$ cat config.mk
export PLATFORM = ihp-sg13g2
export DESIGN_NAME = pixel_port_arbiter
export DESIGN_NICKNAME = d
export VERILOG_FILES = /design/src/rtl/pixel_port_arbiter_pkg.sv /design/src/rtl/pixel_port_arbiter_picker.sv /design/src/rtl/pixel_port_arbiter.sv
export SDC_FILE = /design/constraint.sdc
export NUM_CORES = 1
export LEC_CHECK = 0
export ABC_AREA = 1
export BUFFER_PORTS_ARGS = -buffer_cell sg13g2_buf_2
export CAP_MARGIN = 20
export CORE_AREA = 22 22 129 185
export CTS_BUF_LIST = sg13g2_buf_16
export DETAILED_ROUTE_END_ITERATION = 8
export DIE_AREA = 0 0 151 207
export SYNTH_ARGS = -nofsm -noshare
export SYNTH_HDL_FRONTEND = slang
export SYNTH_SLANG_ARGS = --single-unit
$ cat constraint.sdc
create_clock -name clock -period 1.7 [get_ports clock]
set_input_delay 0 -clock clock [delete_from_list [all_inputs] [get_ports clock]]
set_output_delay 0 -clock clock [all_outputs]
set_load 0.1 [all_outputs]
$ cat src/rtl/pixel_port_arbiter_pkg.sv
// Shared screen geometry, pixel field widths and arbiter FSM encoding for the pixel port arbiter.
package pixel_port_arbiter_pkg;

    localparam int unsigned SCREEN_W = 320;
    localparam int unsigned SCREEN_H = 240;
    localparam int unsigned X_W      = 9;
    localparam int unsigned Y_W      = 8;
    localparam int unsigned C_W      = 3;

    typedef enum logic [1:0] {
        StIdle    = 2'd0,
        StGrant   = 2'd1,
        StRelease = 2'd2
    } arb_state_e;

endpackage

$ cat src/rtl/pixel_port_arbiter_picker.sv
// Round-robin priority picker: one-hot winner among req, searching upward from ptr with wrap.
module rr_priority_picker #(
    parameter int unsigned NREQ  = 4,
    parameter int unsigned PTR_W = 2
) (
    input  logic [NREQ-1:0]  req,
    input  logic [PTR_W-1:0] ptr,
    output logic [NREQ-1:0]  winner,
    output logic             any
);

    int unsigned idx;

    always_comb begin
        winner = '0;
        any    = 1'b0;
        idx    = 0;
        for (int unsigned i = 0; i < NREQ; i++) begin
            idx = (32'(ptr) + i) % NREQ;
            if (!any && req[idx]) begin
                winner[idx] = 1'b1;
                any         = 1'b1;
            end
        end
    end

endmodule

$ cat src/rtl/pixel_port_arbiter.sv
// Arbitrates pixel-write bursts from NREQ requesters onto a single registered VGA plot port.
module pixel_port_arbiter
    import pixel_port_arbiter_pkg::*;
#(
    parameter int unsigned NREQ    = 4,
    parameter int unsigned TIMEOUT = 255
) (
    input  logic                  clock,
    input  logic                  reset,
    input  logic [NREQ-1:0]       req,
    input  logic [NREQ*X_W-1:0]   req_x,
    input  logic [NREQ*Y_W-1:0]   req_y,
    input  logic [NREQ*C_W-1:0]   req_colour,
    input  logic [NREQ-1:0]       req_last,
    output logic [NREQ-1:0]       gnt,
    output logic [X_W-1:0]        vga_x,
    output logic [Y_W-1:0]        vga_y,
    output logic [C_W-1:0]        vga_colour,
    output logic                  vga_plot,
    output logic                  busy
);

    localparam int unsigned PTR_W = (NREQ > 1) ? $clog2(NREQ) : 1;
    localparam int unsigned CNT_W = $clog2(TIMEOUT + 1);

    arb_state_e       state_q, state_d;
    logic [PTR_W-1:0] ptr_q, ptr_d;
    logic [NREQ-1:0]  gnt_q, gnt_d;
    logic [CNT_W-1:0] stall_q, stall_d;
    logic [X_W-1:0]   vga_x_q, vga_x_d;
    logic [Y_W-1:0]   vga_y_q, vga_y_d;
    logic [C_W-1:0]   vga_colour_q, vga_colour_d;
    logic             vga_plot_q, vga_plot_d;

    logic [NREQ-1:0]  pick_winner;
    logic             pick_any;

    logic [PTR_W-1:0] gnt_idx;
    logic [PTR_W-1:0] ptr_adv;
    logic [X_W-1:0]   sel_x;
    logic [Y_W-1:0]   sel_y;
    logic [C_W-1:0]   sel_colour;
    logic             sel_last;
    logic             beat;
    logic             on_screen;

    rr_priority_picker #(
        .NREQ  (NREQ),
        .PTR_W (PTR_W)
    ) u_picker (
        .req    (req),
        .ptr    (ptr_q),
        .winner (pick_winner),
        .any    (pick_any)
    );

    // Only the granted slot's fields and last flag are ever looked at.
    always_comb begin
        gnt_idx    = '0;
        sel_x      = '0;
        sel_y      = '0;
        sel_colour = '0;
        sel_last   = 1'b0;
        for (int unsigned i = 0; i < NREQ; i++) begin
            if (gnt_q[i]) begin
                gnt_idx    = PTR_W'(i);
                sel_x      = req_x[i*X_W +: X_W];
                sel_y      = req_y[i*Y_W +: Y_W];
                sel_colour = req_colour[i*C_W +: C_W];
                sel_last   = req_last[i];
            end
        end
    end

    assign beat      = |(req & gnt_q);
    assign on_screen = (sel_x < X_W'(SCREEN_W)) && (sel_y < Y_W'(SCREEN_H));
    assign ptr_adv   = (gnt_idx == PTR_W'(NREQ - 1)) ? '0 : gnt_idx + PTR_W'(1);

    always_comb begin
        state_d      = state_q;
        ptr_d        = ptr_q;
        gnt_d        = gnt_q;
        stall_d      = stall_q;
        vga_x_d      = vga_x_q;
        vga_y_d      = vga_y_q;
        vga_colour_d = vga_colour_q;
        vga_plot_d   = 1'b0;
        unique case (state_q)
            StIdle: begin
                if (pick_any) begin
                    gnt_d   = pick_winner;
                    stall_d = '0;
                    state_d = StGrant;
                end
            end
            StGrant: begin
                if (beat) begin
                    stall_d = '0;
                    // Off-screen beats are consumed but leave the VGA port untouched.
                    if (on_screen) begin
                        vga_x_d      = sel_x;
                        vga_y_d      = sel_y;
                        vga_colour_d = sel_colour;
                        vga_plot_d   = 1'b1;
                    end
                    if (sel_last) begin
                        gnt_d   = '0;
                        ptr_d   = ptr_adv;
                        state_d = StRelease;
                    end
                end else if (stall_q == CNT_W'(TIMEOUT - 1)) begin
                    gnt_d   = '0;
                    ptr_d   = ptr_adv;
                    stall_d = '0;
                    state_d = StRelease;
                end else begin
                    stall_d = stall_q + CNT_W'(1);
                end
            end
            StRelease: begin
                state_d = StIdle;
            end
            default: begin
                state_d = StIdle;
                gnt_d   = '0;
            end
        endcase
    end

    always_ff @(posedge clock or posedge reset) begin
        if (reset) begin
            state_q      <= StIdle;
            ptr_q        <= '0;
            gnt_q        <= '0;
            stall_q      <= '0;
            vga_x_q      <= '0;
            vga_y_q      <= '0;
            vga_colour_q <= '0;
            vga_plot_q   <= 1'b0;
        end else begin
            state_q      <= state_d;
            ptr_q        <= ptr_d;
            gnt_q        <= gnt_d;
            stall_q      <= stall_d;
            vga_x_q      <= vga_x_d;
            vga_y_q      <= vga_y_d;
            vga_colour_q <= vga_colour_d;
            vga_plot_q   <= vga_plot_d;
        end
    end

    assign gnt        = gnt_q;
    assign vga_x      = vga_x_q;
    assign vga_y      = vga_y_q;
    assign vga_colour = vga_colour_q;
    assign vga_plot   = vga_plot_q;
    assign busy       = (state_q != StIdle);

endmodule

==> results.txt, run 1 <==
* Flip-flop and latch area: 1810 um^2
- After synthesis, the netlist uses 25 different library cells.
- Outcome: finished clean
- Once the clock tree was built, the setup fixing pass inserted 0 buffers.
* Clock transition at the register clock pins on the worst setup and hold paths after CTS: 0.02 ns
- Critical-path maximum fanout: 7
- Critical path start-end classification: reg -> reg
- TritonCTS clock tree: built
- The floorplan step defined a core boundary enclosing 16900 um^2.
* DRC violations left: 0
- The worst-case IR drop observed on VDD is 15.0 mV.
* Most frequent CP cell: sg13g2_nand2_1
- The number of slew-limit violations in the final report is 0.
- Top cell family by delay on the critical path: simple AND/OR/NAND/NOR gates
- Along the worst hold path, the cell count comes to 5.
- Maximum Capacitance Violations: 0
* Largest net degree at the start of global routing: 9
- Clock tree synthesis found a total of 37 sinks.
- The first global-routing pass estimated 20.4 mm of wire.
- Total routing usage reported by global routing: 0.0601
- After global routing the overflow that remains totals 0.
- Once detailed placement completed, the half-perimeter wirelength came to 11.9 mm.
* Type of the worst min-delay path: in -> reg
- Unrepaired setup endpoints after global routing: no
- The first TritonRoute pass finished after 7 iterations.
* Total number of cells along the worst setup path: 10
* WP buf/inv: 2
- Synthesis handed over a netlist of 411 instances.
* Min Hold Slack: 0.107 ns
- Following the worst setup path forward leads to its endpoint at gnt[2]$_DFFE_PP0P_.
- Post-synthesis cell area: 5040 um^2
- The design draws 5.21 mW.
* Fill cells: 1124
- From bottom edge to top edge, the die measures 207 um.
- Warnings from Yosys: 1
- Pin placement for this block handled 116 I/O pins.
* Number of H-tree branching levels: 3
- Using the TritonRoute via totals, the vias-per-cell ratio works out to 5.33.
- Of the cells placed in the final design, the portion with a size suffix greater than 1 is 0.295.
- The critical path goes through inv_1 > nor2_2 > buf_1 > a21oi_1 > nand2_1 > nand2_1 > a21oi_2 > nand3_1 > nand2_1 > nand2_1.
- After layout, the minimum clock period comes to 1.52 ns.
* Cts repair resizes: 0
- After the first detailed-routing iteration, the DRC count stood at 106.
- TritonCTS created 9 clock buffers.
* Mean instance size in the synthesized netlist: 12.3 um^2
- RD Place Congestion: 0.538
* Critical path launch point type: flip-flop
* Register bit total from synthesis: 37
- P_leak: 684 nW
- Relative to the synthesized area, the layout overhead comes to 28.6%.
- Initial core utilization: 0.298
- The net count of the finished layout is 639.
- The worst register-to-register path has a depth of 10.
* CP max-delay cell: sg13g2_dfrbpq_1
* Proportion of synthesized chip area in sequential cells: 0.360
- After detailed routing, the average wire length per cell comes to 25.1 um.
- Antenna diode instance count: 0
- Measured along the x axis, the die boundary spans 151 um.
- The worst setup path is captured at a flip-flop.
- Max-fanout violation count: 0
* Capture point of the worst reg-to-reg path: gnt[2]$_DFFE_PP0P_
- For the worst setup path, the data arrival time is 1.57 ns.
- DR vias: 2930
- Dividing total power by cell area gives a power density of 805 nW/um^2.
- The count of final hold-check violations came to 0.
* Actual slew at the worst max-slew pin: 0.328 ns
* Die area: 31300 um^2
* Max_slew headroom: 0.869
* Mapped Nets: 501
- Count of port buffers added during placement: 115
* CP max stage delay: 0.28 ns
* Residual antenna-violating net count after detailed routing: 0
- For this run, the top clock speed supported by timing is 656 MHz.
- In this run the worst setup path begins at gnt[1]$_DFFE_PP0P_.
* Fin crit share: 0.897
- Req. time, crit path: 1.74 ns
- For the worst-skew pair, the clock arrives at the later sink with an insertion delay of 0.16 ns.
- Worst R2R Setup Slack: 0.18 ns
- Summed negative setup slack over all endpoints: 0 ns
- Total setup violations reported at the end of the flow: 0
* Overall routed net length: 13.8 mm
- Number of global-route vias before repair: 3016
- Area of combinational cells with multiple inputs: 2770 um^2
- FP Rows: 42
- The share of synthesized area in the top cell type comes to 0.360.
* Count of inserted tapcells: 0
- Worst Clk Skew: 0.00241 ns
- Initial antenna violation count: 0
- After synthesis, the cell types taking the most area are sg13g2_dfrbpq_1 (36%), sg13g2_nand2_1 (21%), sg13g2_nand2_2 (5.6%).
- Buffer cell driving the clock tree root: sg13g2_buf_16
- The longest clock path from root to sink contains 2 buffers.
- Count of hold buffers inserted by post-cts repair: 0
- Startpoint of the most critical register-to-register path: gnt[1]$_DFFE_PP0P_
* Post-synthesis cell type with the largest combined area: sg13g2_dfrbpq_1
-- final cells by class --
class	count	area share
sequential	37	0.280
inverter	34	0.0297
multi-input combinational	321	0.427
clock buffer	9	0.0630
timing repair buffer	146	0.197
clock inverter	3	0.00252
-- kinds of logic (layout without fill, tap and decap cells) --
kind of cell,count (synthesis),in the layout,share of synthesized area
AOI/OAI and AO/OA,55,55,0.113
xor gates and xnor gates,8,8,0.0231
buffers and inverters,53,192,0.0904
DFF,37,37,0.360
and+or+nand+nor,258,258,0.413
-- how the worst min path moves through the flow --
stage | from | end
2_1_floorplan | req_x[27] | vga_x[0]$_DFFE_PP0P_
3_3_place_gp | req_x[31] | vga_x[4]$_DFFE_PP0P_
3_5_place_dp | req_colour[11] | vga_colour[2]$_DFFE_PP0P_
4_1_cts | req_colour[11] | vga_colour[2]$_DFFE_PP0P_
5_1_grt | req_x[30] | vga_x[3]$_DFFE_PP0P_
6_report | req_colour[11] | vga_colour[2]$_DFFE_PP0P_
-- state kept, by name, indices dropped and copies added, names as in the netlist --
register / cells
vga_x: 9
stall_q: 8
vga_y: 8
gnt: 4
vga_colour: 3
ptr_q: 2
state_q: 2
vga_plot: 1
-- metal layers --
metal / GRT usage / part of all wire / wire length (um) / vias up
Metal5: 0 / 0 / 0 / -
Metal3: 0.0860 / 0.43 / 5890 / 51
Metal4: 0 / 0.029 / 402 / 0
Metal2: 0.163 / 0.55 / 7540 / 1264
Metal1: - / - / - / 1615
-- Yosys cell counts --
master	n
sg13g2_inv_2	1
sg13g2_o21ai_1	16
sg13g2_inv_4	1
sg13g2_nand2b_2	1
sg13g2_a21oi_2	2
sg13g2_xor2_1	1
sg13g2_nand3_1	31
sg13g2_dfrbpq_1	37
sg13g2_nor3_2	1
sg13g2_xnor2_1	7
sg13g2_buf_1	6
sg13g2_nand2_2	26
sg13g2_nor2b_1	6
sg13g2_a221oi_1	10
sg13g2_a22oi_1	2
sg13g2_nand2_1	144
sg13g2_buf_8	7
sg13g2_nor2_1	35
sg13g2_nor3_1	1
sg13g2_nor2_2	3
sg13g2_a21o_1	1
sg13g2_inv_1	32
sg13g2_nand2b_1	10
sg13g2_buf_2	6
sg13g2_a21oi_1	24
-- cell usage in the layout, fill, tap and decap left out --
master / instances
sg13g2_buf_4: 1
sg13g2_inv_2: 1
sg13g2_nand2_2: 26
sg13g2_a22oi_1: 2
sg13g2_inv_1: 35
sg13g2_buf_16: 9
sg13g2_nor2_1: 35
sg13g2_nor2b_1: 6
sg13g2_inv_4: 1
sg13g2_nor2_2: 3
sg13g2_a21oi_1: 24
sg13g2_nand3_1: 31
sg13g2_buf_2: 117
sg13g2_nand2_1: 144
sg13g2_nand2b_1: 10
sg13g2_nor3_2: 1
sg13g2_buf_1: 28
sg13g2_o21ai_1: 16
sg13g2_a221oi_1: 10
sg13g2_a21oi_2: 2
sg13g2_xor2_1: 1
sg13g2_nand2b_2: 1
sg13g2_xnor2_1: 7
sg13g2_nor3_1: 1
sg13g2_dfrbpq_1: 37
sg13g2_a21o_1: 1
-- report_power, final --
part           internal, mW  switching [mW]
registers              1.59           0.157
clock network         0.772           0.294
logic                 0.680            1.72
-- metrics by stage --
step                cells  setup WS, ns  instance area [um^2]   util
finish                550         0.175                  6480  0.383
global route          550       0.00178                  6480  0.383
CTS                   550         0.165                  6480  0.383
detailed placement    538         0.172                  6050  0.358
global placement      538         0.221                  6050  0.358
floorplan             411         0.239                  5040      -
-- tightest hold or removal path, cell delays in order --
cell and delay (ns):
sg13g2_buf_2 0.06, sg13g2_nor2_1 0.05, sg13g2_a21oi_1 0.03, sg13g2_nand3_1 0.04
sg13g2_nand2_1 0.04
Note: power is estimated with default switching activity, not from simulation.
==> inputs of run 2 (changes only) <==
- clock period: 1.7 -> 1.4 ns (I/O delays scaled with it)
==> results.txt, run 2 (synthesis results as in run 1) <==
- The run finished with clean final reports.
* WL/cell: 24.6 um
- Final count of pins violating max slew: 0
- Count of boundary I/O pins: 116
- Req. time, crit path: 1.44 ns
* Unrepaired setup endpoints after global routing: no
* Largest register FFs: 9
- Max_slew headroom: 0.907
* Actual slew at the worst max-slew pin: 0.232 ns
* WP data arrival: 1.30 ns
- The via count of the first global-routing pass was 2999.
- Number of nets in the finished design: 647
* Count of hold buffers inserted by post-cts repair: 0
- Via count normalized by instance count: 5.39
- The min-delay analysis places its worst path in the category in -> reg.
* Worst ir drop on vdd: 14.4 mV
* TritonCTS clock tree: built
- Among the stages of the critical path, the cell type that occurs most often is sg13g2_buf_1.
* Number of H-tree branching levels: 3
- At the end of routability-driven placement, the weighted congestion stood at 0.546.
- The flow inserted 0 tap cells.
- PnR Total Power: 6.48 mW
* HPWL Detailed: 11.9 mm
- Entering global routing, the biggest net connects 9 pins.
- Summed over all layers, the routed wires come to 13.8 mm.
- The number of clock buffers added by TritonCTS is 9.
- Total power divided by cell area: 978 nW/um^2
- Relative to the synthesized area, the layout overhead comes to 31.4%.
- The first TritonRoute pass finished after 5 iterations.
- The count of buffers added on input and output ports is 115.
- Fraction of the core area covered by cells at the end of the flow: 0.391
- Max-fanout violation count: 0
- Critical-path cell list: buf_1 > buf_1 > nand2b_1 > nand2_1 > nor2_2 > nand2_2 > buf_1 > buf_1 > nand3_1 > nand2_1
- Clock transition at the register clock pins on the worst setup and hold paths after CTS: 0.02 ns
- Placed Cells incl. Taps: 543
- The die is 151 um wide.
- The worst setup path is of the reg -> reg kind.
* Final critical-path required period: 1.26 ns
- For this run, design rule violations remaining after detail routing come to 0.
- Across all layers, the routed design uses 3031 vias.
* Most frequent standard cell in the layout excluding fill and tap cells: sg13g2_nand2_1
- Dividing the final minimum period by the clock period gives 0.902.
- Measured along the y axis, the die boundary spans 207 um.
* Summed negative setup slack over all endpoints: 0 ns
- Total setup violations reported at the end of the flow: 0
- The cell sitting at the root of the clock tree is a sg13g2_buf_16.
- Maximum Capacitance Violations: 0
- Number of clock sinks seen by CTS: 37
- Global-route wire length before repair: 20.3 mm
* Fraction of final layout cells sized beyond drive strength 1: 0.320
- The later pin in the worst-skew pair is clocked with a latency of 0.16 ns.
* Maximum operating frequency: 792 MHz
- Final Hold Viols: 0
- Counting the fill cells in the layout gives 1144.
- The number of antenna diodes in the final layout is 0.
- Residual antenna-violating net count after detailed routing: 0
* Total routing usage reported by global routing: 0.0595
- CP Capture Type: flip-flop
* P_leak: 672 nW
* Iter 0 DRT Violations: 143
- The initial utilization of the core area, before any placement, comes to 0.298.
* Worst Clk Skew: 0.00189 ns
- Count of non-filler cells in the finished layout: 562
* Initial antenna violation count: 0
- In this design, the stage delay of the slowest critical-path cell is 0.22 ns.
* Placeable core region: 16900 um^2
* Clk buf depth: 2
- Critical path launch point type: flip-flop
- The top cell types in the final layout, fill and taps aside, are sg13g2_nand2_1 (144), sg13g2_buf_2 (123), sg13g2_inv_1 (39), sg13g2_nor2_1 (35).
- For this run the aggregate overflow at the end of global routing stands at 0.
- Along the worst path, the maximum fanout reaches 8.
- FP Rows: 42
- The largest individual stage delay along the critical path comes from the cell sg13g2_dfrbpq_2.
- Die area: 31300 um^2
==> run 2: changes by cell type in the layout (fill, tap and decap cells not counted), sizes merged <==
| cell | delta |
|---|---|
| buf | +8 |
| inv | +4 |
==> run 2: through the flow <==
step | setup WS [ns] | cell area (um^2) | hold WS (ns)
6_report | 0.138 | 6620 | 0.112
3_3_place_gp | 0.116 | 6120 | 0.276
5_1_grt | 0.00247 | 6620 | 0.125
4_1_cts | 0.0629 | 6560 | 0.106
2_1_floorplan | 0.124 | 5040 | 0.194
3_5_place_dp | 0.0680 | 6120 | 0.279
==> run 2: worst max-delay path, delay by kind of cell (launching register included) <==
kind / cells / cell delay, ns
flops: 1 / 0.22
buf+inv: 4 / 0.56
simple gates: 6 / 0.39
==> run 2: worst paths after layout <==
check / start / end / slack (ns) / depth (start not counted)
max: gnt[3]$_DFFE_PP0P_ / vga_y[2]$_DFFE_PP0P_ / 0.14 / 10
min: req_x[32] / vga_x[5]$_DFFE_PP0P_ / 0.11 / 5
max reg2reg: gnt[3]$_DFFE_PP0P_ / vga_y[2]$_DFFE_PP0P_ / 0.14 / 10
min reg2reg: vga_x[6]$_DFFE_PP0P_ / vga_x[6]$_DFFE_PP0P_ / 0.28 / 2
max in group asynchronous: reset / ptr_q[0]$_DFFE_PP0P_ / 0.92 / 3
min in group asynchronous: reset / stall_q[2]$_DFFE_PP0P_ / 0.18 / 2
==> run 2: final cells by class <==
cell class / count / area (um^2) / share of cell area
clock buffers: 9 / 408 / 0.0617
clock inverters: 7 / 38.1 / 0.00576
repair buffers: 154 / 1380 / 0.209
multi-input cells: 321 / 2770 / 0.419
inverters: 34 / 192 / 0.0291
flip-flops and latches: 37 / 1820 / 0.275
==> run 2: power breakdown <==
group / internal [mW] / switching, mW
logic: 0.910 / 2.12
registers: 1.94 / 0.184
clock network: 0.947 / 0.375
==> run 2: timing repair <==
action | 4_1_cts | 5_1_grt
setup buffers | 0 | 3
resized for setup | 0 | 11
endpoints found under the setup margin | 0 | 27
endpoints found under the hold margin | 0 | 0
==> run 2: metal layers <==
metal,routed length [um],GRT usage,vias to the layer above
Metal5,0,0,-
Metal4,345,0,0
Metal3,5870,0.0880,68
Metal2,7630,0.158,1331
Metal1,-,-,1632
==> inputs of run 3 (changes only) <==
- CAP_MARGIN: 20 -> default
- RECOVER_POWER: default -> 25
- clock period: 1.4 -> 1.5 ns (I/O delays scaled with it)
==> results.txt, run 3 (synthesis results as in run 1) <==
- The flow ran to the end, and the final reports show no timing, DRC or antenna violations.
- In this run, CTS created clock tree buffers numbering 9.
- The number of max-fanout violations in the final report was 0.
* Fraction of final layout cells sized beyond drive strength 1: 0.301
- Total iterations of the first detailed-routing run: 4
- The min-delay analysis places its worst path in the category in -> reg.
* Overall die width: 151 um
- Maximum operating frequency: 741 MHz
- Fin crit share: 0.899
* Most frequent standard cell in the layout excluding fill and tap cells: sg13g2_nand2_1
* FP Rows: 42
- Fill cells: 1124
- The core region is 16900 um^2.
- Final critical-path required period: 1.35 ns
- Die height: 207 um
- Count of non-filler cells in the finished layout: 559
- Summed over all cells, the static leakage comes to 679 nW.
- Final Hold Viols: 0
- Counting every sink on the clock net gives 37.
- Clock insertion delay at the later pin of the skew report: 0.16 ns
* Initial antenna violation count: 0
* Maximum Capacitance Violations: 0
- In this run the count of I/O pins placed on the die edge is 116.
* Via count normalized by instance count: 5.39
* Internal power summed over all cells: 3.48 mW
- For flop-to-flop paths, the worst setup slack is 0.15 ns.
- The floorplan step defined a die boundary enclosing 31300 um^2.
- Largest register FFs: 9
- TritonCTS clock tree: built
- Across the placement rows, the number of tap cells is 0.
- The setup path with the least slack is of type reg -> reg.
* Max_slew headroom: 0.832
- Along the worst hold path, the cell count comes to 5.
- Clk buf depth: 2
- The worst hold path begins at req_colour[11].
* Initial core utilization: 0.298
- Clock transition at the register clock pins on the worst setup and hold paths after CTS: 0.02 ns
- Total power divided by cell area: 909 nW/um^2
- The worst setup path is launched from a flip-flop.
- Worst Reg2Reg Path Length in Cells: 11
- Crit path launch: gnt[1]$_DFFE_PP0P_
- Critical-path maximum fanout: 7
- Summed negative setup slack over all endpoints: 0 ns
- Across every metal layer, demand over resource in global routing totals 0.0600.
- Count of port buffers added during placement: 115
* Share of power burned in registers: 0.331
* Residual antenna-violating net count after detailed routing: 0
* Overall routed net length: 13.8 mm
- Relative to the synthesized area, the layout overhead comes to 30.2%.
- DR vias: 3015
- Placed Cells incl. Taps: 544
* Combinational group share of total power: 0.468
- Of the total power, the clock network draws 0.202.
* Final count of pins violating max slew: 0
* Buffer cell driving the clock tree root: sg13g2_buf_16
- Number of nets in the finished design: 648
- The via count of the first global-routing pass was 2997.
- The worst setup path is captured at a flip-flop.
- DRC violations left: 0
- Across the VDD grid, the largest voltage drop is 12.9 mV.
* WL/cell: 24.7 um
- Antenna diode instance count: 0
- Global-route wire length before repair: 20.5 mm
* Min Hold Slack: 0.116 ns
* Net Sw Frac: 0.416
* WP data arrival: 1.39 ns
- Entering global routing, the biggest net connects 9 pins.
- In the layout the commonest cells are sg13g2_nand2_1 (144), sg13g2_buf_2 (121), sg13g2_dfrbpq_1 (36), sg13g2_inv_1 (35), sg13g2_nor2_1 (34).
* Count of hold buffers inserted by post-cts repair: 0
* RD Place Congestion: 0.545
- STA puts the critical path data required time at 1.54 ns.
- After global routing the overflow that remains totals 0.
* Iter 0 DRT Violations: 110
- In this run the power spent charging and discharging nets is 2.48 mW.
- The H-tree was split into 3 levels.
- Actual slew at the worst max-slew pin: 0.422 ns
- The startpoint identified for the worst register-to-register timing path is gnt[1]$_DFFE_PP0P_.
- Worst Clk Skew: 0.00192 ns
- Unrepaired setup endpoints after global routing: no
* Total setup violations reported at the end of the flow: 0
* HPWL Detailed: 12.0 mm
==> run 3: area by class of cell <==
| cell class | instances | area [um^2] | share of cell area |
|---|---|---|---|
| multi-input combinational | 321 | 2770 | 0.423 |
| inverter | 34 | 192 | 0.0293 |
| clock buffer | 9 | 408 | 0.0623 |
| sequential | 37 | 1810 | 0.277 |
| clock inverter | 3 | 16.3 | 0.00249 |
| timing repair buffer | 155 | 1350 | 0.206 |
==> run 3: critical path, cell delays in order (launching register included) <==
cell and delay, ns:
sg13g2_dfrbpq_1 0.22, sg13g2_inv_1 0.09, sg13g2_nor2_2 0.17, sg13g2_nand2_1 0.10, sg13g2_nand3_1 0.06, sg13g2_nand2_1 0.08, sg13g2_nor2_2 0.07, sg13g2_nand2_2 0.10
sg13g2_nand2_2 0.09, sg13g2_buf_1 0.14, sg13g2_nand2_1 0.07, sg13g2_nand2_1 0.03
==> run 3: power by group through the flow <==
stage / clock [mW] / combinational [mW] / sequential, mW
3_3_place_gp: 0 / 2.74 / 1.97
5_1_grt: 1.25 / 3.06 / 2.00
6_report: 1.20 / 2.79 / 1.97
2_1_floorplan: 0 / 1.48 / 2.69
4_1_cts: 1.22 / 2.78 / 1.97
3_5_place_dp: 0 / 2.78 / 1.98
==> run 3: metal layers <==
layer / wire (um) / GRT usage
Metal3: 5850 / 0.0893
Metal4: 454 / 0
Metal5: 0 / 0
Metal2: 7500 / 0.158
==> run 3: repair_timing <==
item,in CTS,in global routing
setup buffers,0,3
endpoints found under the setup margin,0,20
gates resized for setup,0,6
==> run 3: worst paths after layout <==
path / endpoint
max: vga_y[6]$_DFFE_PP0P_
min: vga_colour[2]$_DFFE_PP0P_
max reg2reg: vga_y[6]$_DFFE_PP0P_
min reg2reg: vga_y[7]$_DFFE_PP0P_
max in group asynchronous: vga_colour[2]$_DFFE_PP0P_
min in group asynchronous: vga_y[0]$_DFFE_PP0P_
==> run 3: through the flow <==
step / power (mW) / utilization / cell area [um^2] / setup WS [ns]
floorplan: 4.17 / - / 5040 / 0.0388
global placement: 4.71 / 0.360 / 6100 / 0.115
detailed placement: 4.75 / 0.360 / 6100 / 0.0473
CTS: 5.97 / 0.386 / 6520 / 0.0329
global route: 6.31 / 0.387 / 6560 / 0.0185
finish: 5.96 / 0.387 / 6560 / 0.151
